$ cat src/rtl/sort5_pipe.sv
// Pipelined 5-input sorting network (9 compare-exchanges, 5 registered layers) with valid/ready flow control.
// Optional SORT5_TAG_EN adds tag_0..tag_4 carrying each element's original input index.
module sort5_pipe #(
  parameter int DATA_W = 32
) (
  input  logic              clk,
  input  logic              rst,
  input  logic              in_valid,
  output logic              in_ready,
  input  logic              in_desc,
  input  logic [DATA_W-1:0] data_0,
  input  logic [DATA_W-1:0] data_1,
  input  logic [DATA_W-1:0] data_2,
  input  logic [DATA_W-1:0] data_3,
  input  logic [DATA_W-1:0] data_4,
  output logic              out_valid,
  input  logic              out_ready,
  output logic [DATA_W-1:0] sort_0,
  output logic [DATA_W-1:0] sort_1,
  output logic [DATA_W-1:0] sort_2,
  output logic [DATA_W-1:0] sort_3,
  output logic [DATA_W-1:0] sort_4,
  output logic              out_desc
`ifdef SORT5_TAG_EN
  ,
  output logic [2:0]        tag_0,
  output logic [2:0]        tag_1,
  output logic [2:0]        tag_2,
  output logic [2:0]        tag_3,
  output logic [2:0]        tag_4
`endif
);

  typedef logic [4:0][DATA_W-1:0] word_t;
  typedef logic [4:0][2:0]        tags_t;

  localparam tags_t LANE_TAGS = {3'd4, 3'd3, 3'd2, 3'd1, 3'd0};

  // Handshake: a word enters when in_valid && in_ready, leaves when out_valid && out_ready;
  // the whole pipe moves together whenever the output stage is empty or being drained.
  logic       w_adv;
  word_t      w_q     [5];
  logic [4:0] w_qv;
  logic [4:0] w_qdesc;
`ifdef SORT5_TAG_EN
  tags_t      w_qt    [5];
`endif

  function automatic logic cx(input logic [DATA_W-1:0] a, input logic [DATA_W-1:0] b,
                              input logic desc);
    cx = desc ? (a < b) : (a > b);
  endfunction

  assign w_adv    = !w_qv[4] || out_ready;
  assign in_ready = w_adv;

  for (genvar k = 0; k < 5; k++) begin : g_stage
    localparam logic [2:0] PA0 = (k == 3) ? 3'd1 : (k == 4) ? 3'd2 : 3'd0;
    localparam logic [2:0] PB0 = (k == 0) ? 3'd3 : (k == 1) ? 3'd2 : (k == 2) ? 3'd1 :
                                 (k == 3) ? 3'd2 : 3'd3;
    localparam logic [2:0] PA1 = (k <= 1) ? 3'd1 : (k == 2) ? 3'd2 : 3'd3;
    localparam logic [2:0] PB1 = (k == 1) ? 3'd3 : 3'd4;

    word_t r_d;
    logic  r_v;
    logic  r_desc;
    word_t w_src;
    word_t w_res;
    logic  w_v_in;
    logic  w_desc_in;
    logic  w_sw0;
    logic  w_sw1;

    if (k == 0) begin : g_src
      assign w_src     = {data_4, data_3, data_2, data_1, data_0};
      assign w_v_in    = in_valid;
      assign w_desc_in = in_desc;
    end else begin : g_src
      assign w_src     = w_q[k-1];
      assign w_v_in    = w_qv[k-1];
      assign w_desc_in = w_qdesc[k-1];
    end

    // The last layer has a single compare pair; its second swap is tied off.
    assign w_sw0 = cx(w_src[PA0], w_src[PB0], w_desc_in);
    assign w_sw1 = (k != 4) && cx(w_src[PA1], w_src[PB1], w_desc_in);

    always_comb begin
      w_res = w_src;
      if (w_sw0) begin
        w_res[PA0] = w_src[PB0];
        w_res[PB0] = w_src[PA0];
      end
      if (w_sw1) begin
        w_res[PA1] = w_src[PB1];
        w_res[PB1] = w_src[PA1];
      end
    end

    always_ff @(posedge clk or posedge rst) begin
      if (rst) begin
        r_d    <= '0;
        r_v    <= 1'b0;
        r_desc <= 1'b0;
      end else if (w_adv) begin
        r_d    <= w_res;
        r_v    <= w_v_in;
        r_desc <= w_desc_in;
      end
    end

    assign w_q[k]     = r_d;
    assign w_qv[k]    = r_v;
    assign w_qdesc[k] = r_desc;

`ifdef SORT5_TAG_EN
    tags_t r_t;
    tags_t w_tsrc;
    tags_t w_tres;

    if (k == 0) begin : g_tsrc
      assign w_tsrc = LANE_TAGS;
    end else begin : g_tsrc
      assign w_tsrc = w_qt[k-1];
    end

    always_comb begin
      w_tres = w_tsrc;
      if (w_sw0) begin
        w_tres[PA0] = w_tsrc[PB0];
        w_tres[PB0] = w_tsrc[PA0];
      end
      if (w_sw1) begin
        w_tres[PA1] = w_tsrc[PB1];
        w_tres[PB1] = w_tsrc[PA1];
      end
    end

    always_ff @(posedge clk or posedge rst) begin
      if (rst) begin
        r_t <= LANE_TAGS;
      end else if (w_adv) begin
        r_t <= w_tres;
      end
    end

    assign w_qt[k] = r_t;
`endif
  end

  assign out_valid = w_qv[4];
  assign out_desc  = w_qdesc[4];
  assign sort_0    = w_q[4][0];
  assign sort_1    = w_q[4][1];
  assign sort_2    = w_q[4][2];
  assign sort_3    = w_q[4][3];
  assign sort_4    = w_q[4][4];

`ifdef SORT5_TAG_EN
  assign tag_0 = w_qt[4][0];
  assign tag_1 = w_qt[4][1];
  assign tag_2 = w_qt[4][2];
  assign tag_3 = w_qt[4][3];
  assign tag_4 = w_qt[4][4];
`endif

endmodule

$ cat config.mk
export PLATFORM = asap7
export DESIGN_NAME = sort5_pipe
export DESIGN_NICKNAME = d
export VERILOG_FILES = /design/src/rtl/sort5_pipe.sv
export SDC_FILE = /design/constraint.sdc
export NUM_CORES = 2
export LEC_CHECK = 0
export BUFFER_PORTS_ARGS = -buffer_cell BUFx3_ASAP7_75t_R
export CAP_MARGIN = 20
export CORE_MARGIN = 2
export CORE_UTILIZATION = 30
export CORNER = TC
export DETAILED_ROUTE_END_ITERATION = 10
export SYNTH_ARGS = -nofsm -noshare
export SYNTH_HDL_FRONTEND = slang
export SYNTH_SLANG_ARGS = --single-unit
$ cat constraint.sdc
# times in ps, capacitances in fF
create_clock -name clk -period 4370 [get_ports clk]
set_clock_uncertainty 20 [all_clocks]
set_input_delay 437 -clock clk [delete_from_list [all_inputs] [get_ports clk]]
set_output_delay 437 -clock clk [all_outputs]
set_load 1 [all_outputs]
# Word-level counts from Yosys, hierarchy flattened
# Index checks and enable logic that the tools add are counted.
# word_totals
ff_bits,810
wordCells,78
output_inout_bits,163
inputBits,165
# classes
muxes,23
n_lt_le_gt_ge,18
reduce_logical,2
# ops
operator,count
32-bit 2-to-1 mux,10
32-bit > comparator,9
32-bit less-than comparator,9
64-bit 2-to-1 mux,4
1-bit 2-to-1 mux,9
1-bit zero test,1
1-bit logical OR,1

# Longest topological paths before layout
# depth
word_depth,3
ltp_mapped,12
ltp_nobuf,9

# Least setup slack after synthesis
# No wires, ideal clock.
# synth_path
kind,input to output
start,in out_ready
end,out in_ready
path_stages,5
path_slack_ps,3317.7
arrival_ps,595.3
required_time_ps,3913.0
path_cell_list,NOR2x1 INVx1 BUFx2 BUFx2 BUFx2
# synth_between
elab_chain_cells,1
# synth_rtl
item,line,text
start: declaration,17,"input logic out_ready,"
1-bit logical OR,54,assign w_adv = !w_qv[4] || out_ready;
end: declaration,9,"output logic in_ready,"
# No other way between the ends.

# Worst setup path in the final report
# Same ends and word-level chain as after synthesis.

==> impl_metrics.yaml <==
run_status:
  status: "finished with violations"
  violations: "max-slew violations"
clock_tree:
  ctsResizeCount: 0
  clock-sinks: 810
  clock_latency_ps: 100
  hold_buffers: 0
  cts_tree: "built"
  cts_buffers: 48
  h-tree-depth: 2
  clock_path_buffers: 3
  cts.clk_slew.worst_paths_ps: 17
  cts_setup_buffers: 0
  root_buffer: "BUFx16f"
layout:
  finalNonFillerCells: 5746
  final_core_util_pct: 33.7
  antenna_cells: 0
  stdcell_area_um2: 776
  drive_above_1_share_pct: 29.6
  final_cell_mix: "DFFASRHQNx1, TIEHIx1, INVx1, OA211x2, AOI221x1"
  area_growth_pct: 11.4
  nets: 5432
yosys:
  synth_flop_cell: "DFFASRHQNx1"
  async_flop_share_pct: 100
  synth_cell_types: 47
  synth-seq-cells: 810
  seq_area_frac_synth_pct: 44.1
  syn_area_um2: 696
  syn_avg_cell_area_um2: 0.158
  yosysWarnings: 1
  syn_inst: 4416
power_and_ir_drop:
  p_switching_uw: 573
  p_comb_share_pct: 45.1
  pwr-share-clk_pct: 15.3
  irDropWorstVdd_mv: 0.742
  leakage_uw: 0.487
  power_density_nw_per_um2: 1770
  intPower_uw: 799
  seqPwrFrac_pct: 39.6
  p_sw_share_pct: 41.8
placed_design:
  gp_congestion: 0.594
  portBuffers: 327
  post-place-cells: 5657
  hpwl_um: 15700
  dpl_cell_area_um2: 748
floorplan:
  die_w_um: 52.2
  row_count: 177
  initial_core_util_pct: 30.3
  core_um2: 2300
  die-height_um: 52.2
  pin_count: 328
  die-area_um2: 2720
sta:
  slew_viol_final: 125
  min_period_ps: 1074
  setup_violations: 0
  finalCritPeriodShare_pct: 24.6
  final.setup.tns_ps: 0
  worst_pin_slew_ps: 450
  hold_viol: 0
  fmaxAchievable_mhz: 931
  slew_headroom_pct: -40.5
  rsz0062_at_grt: "no"
route:
  m2_length_um: 8300
  avgViaCountPerCell: 9.09
  route.m4.wl_um: 2700
  route.m3.wl_um: 9870
  drt-wirelength-per-cell_um: 3.73
  ant_nets: 0
  drc: 0
  drt_iter0_markers: 1888
  drt-total-wl_um: 21400
  dr.pass1.iters: 4
  num_vias: 52203
setup_path:
  path_cells: "BUFx3, NOR2x2, BUFx3, INVx4, BUFx3"
  worst_path_max_delay_cell: "INVx4"
  critPathTopFamily: "buffers and inverters"
  start_kind: "input pin"
  cp-end-kind: "output port"
  crit_fanout: 75
  path_buf_inv: 4
  crit_type: "in2out"
  cpPeakStageDelay_ps: 64
  critPathArrivalTime_ps: 617
  cpMostUsedCell: "BUFx3"
  cp_data_required_time_ps: 3913
worst_hold_path:
  hold_class: "reg2reg"
global_route:
  grt_pass1_wl_um: 29600
  grt.total_usage_pct: 8.94
  grt_overflow_total: 0
  grt_pass1_vias: 42488
  grt_max_degree: 171
flow_run:
  cap_viol_max_count: 0
## power by group through the flow
stage	combinational, µW	clock (µW)	sequential [µW]
6_report	619	210	543
5_1_grt	647	217	547
4_1_cts	614	211	539
3_5_place_dp	613	0	543
3_3_place_gp	605	0	543
2_1_floorplan	550	0	485
## metal layers
| layer | global-route usage (%) | share of wire, % |
|---|---|---|
| M2 | 22.7 | 39 |
| M3 | 16.8 | 46 |
| M4 | 2.83 | 13 |
| M5 | 1.46 | 2.5 |
| M6 | 0 | 0.028 |
| M7 | 0 | 0.037 |
## metrics by stage
stage	hold WS (ps)	total power [µW]	worst slack, ps
6_report	34.4	1370	3296
5_1_grt	38.1	1410	3286
4_1_cts	33.9	1360	3280
3_5_place_dp	35.8	1160	3279
3_3_place_gp	34.7	1150	3280
2_1_floorplan	33.2	1040	1640
## state kept, by name, summed over array words and instances, names as in the netlist
| name | count |
|---|---|
| sort_3 | 32 |
| g_stage.r_v | 4 |
| out_desc | 1 |
| sort_2 | 32 |
| sort_4 | 32 |
| sort_0 | 32 |
| g_stage.r_d | 640 |
| out_valid | 1 |
| g_stage.r_desc | 4 |
| sort_1 | 32 |
## kinds of logic after synthesis
family | count (synthesis) | synth area share [%]
AOI/OAI and AO/OA | 1633 | 32.6
buffers and inverters | 959 | 8.02
DFF | 810 | 44.1
and+or+nand+nor | 788 | 10.3
xor gates and xnor gates | 189 | 4.36
adders and majority gates | 36 | 0.678
other | 1 | 0.00628
## synthesized netlist by cell type (3+ instances only)
| library cell | number | area [µm²] |
|---|---|---|
| XOR2x2 | 32 | 5.13 |
| INVx1 | 574 | 25.1 |
| AND4x1 | 23 | 2.35 |
| OR3x1 | 24 | 2.10 |
| OAI21x1 | 8 | 0.933 |
| OR4x1 | 22 | 2.25 |
| NOR3x2 | 4 | 1.17 |
| OR2x2 | 10 | 0.875 |
| AO31x2 | 5 | 1.17 |
| AOI221x1 | 394 | 80.4 |
| OAI22x1 | 51 | 7.44 |
| BUFx3 | 35 | 3.06 |
| NAND2x1 | 187 | 16.4 |
| DFFASRHQNx1 | 810 | 307 |
| XNOR2x1 | 3 | 0.525 |
| AOI22x1 | 43 | 6.27 |
| OA21x2 | 274 | 28.0 |
| BUFx6f | 10 | 1.46 |
| AO22x1 | 66 | 8.66 |
| NOR3x1 | 8 | 1.28 |
| MAJx2 | 36 | 4.72 |
| AND5x1 | 9 | 1.05 |
| AOI21x1 | 61 | 7.12 |
| AO21x1 | 133 | 11.6 |
| NOR2x1 | 68 | 5.95 |
| XNOR2x2 | 154 | 24.7 |
| OA31x2 | 3 | 0.656 |
| OA222x2 | 4 | 0.700 |
| AND3x1 | 288 | 25.2 |
| OA211x2 | 433 | 50.5 |
| AND2x2 | 138 | 12.1 |
| AO221x1 | 152 | 22.2 |
| BUFx2 | 331 | 24.1 |
| BUFx12f | 7 | 1.84 |
## path summary, 6_finish.rpt
check	end	slack, ps	start	cells after the start
worst max-delay path	in_ready	3296	out_ready	5
worst min-delay path	out_valid$_DFFE_PP0P_	34	g_stage[3].r_v$_DFFE_PP0P_	1
worst max register to register	sort_3[20]$_DFFE_PP0P_	3627	g_stage[3].r_d[111]$_DFFE_PP0P_	11
worst min register to register	out_valid$_DFFE_PP0P_	34	g_stage[3].r_v$_DFFE_PP0P_	1
max in group asynchronous	sort_0[24]$_DFFE_PP0P_	3537	rst	5
min in group asynchronous	sort_2[24]$_DFFE_PP0P_	344	rst	2
## cell type report
type | instances | area [µm²]
fillers | 10279 | 1520
multi-input cells | 2646 | 334
flip-flops and latches | 810 | 307
tie cells | 810 | 35.4
repair buffers | 377 | 35.0
inverters | 574 | 25.2
clock buffers | 73 | 24.7
well taps | 443 | 12.9
clock inverters | 13 | 1.55
No activity file was read; power rests on OpenSTA's default activity.
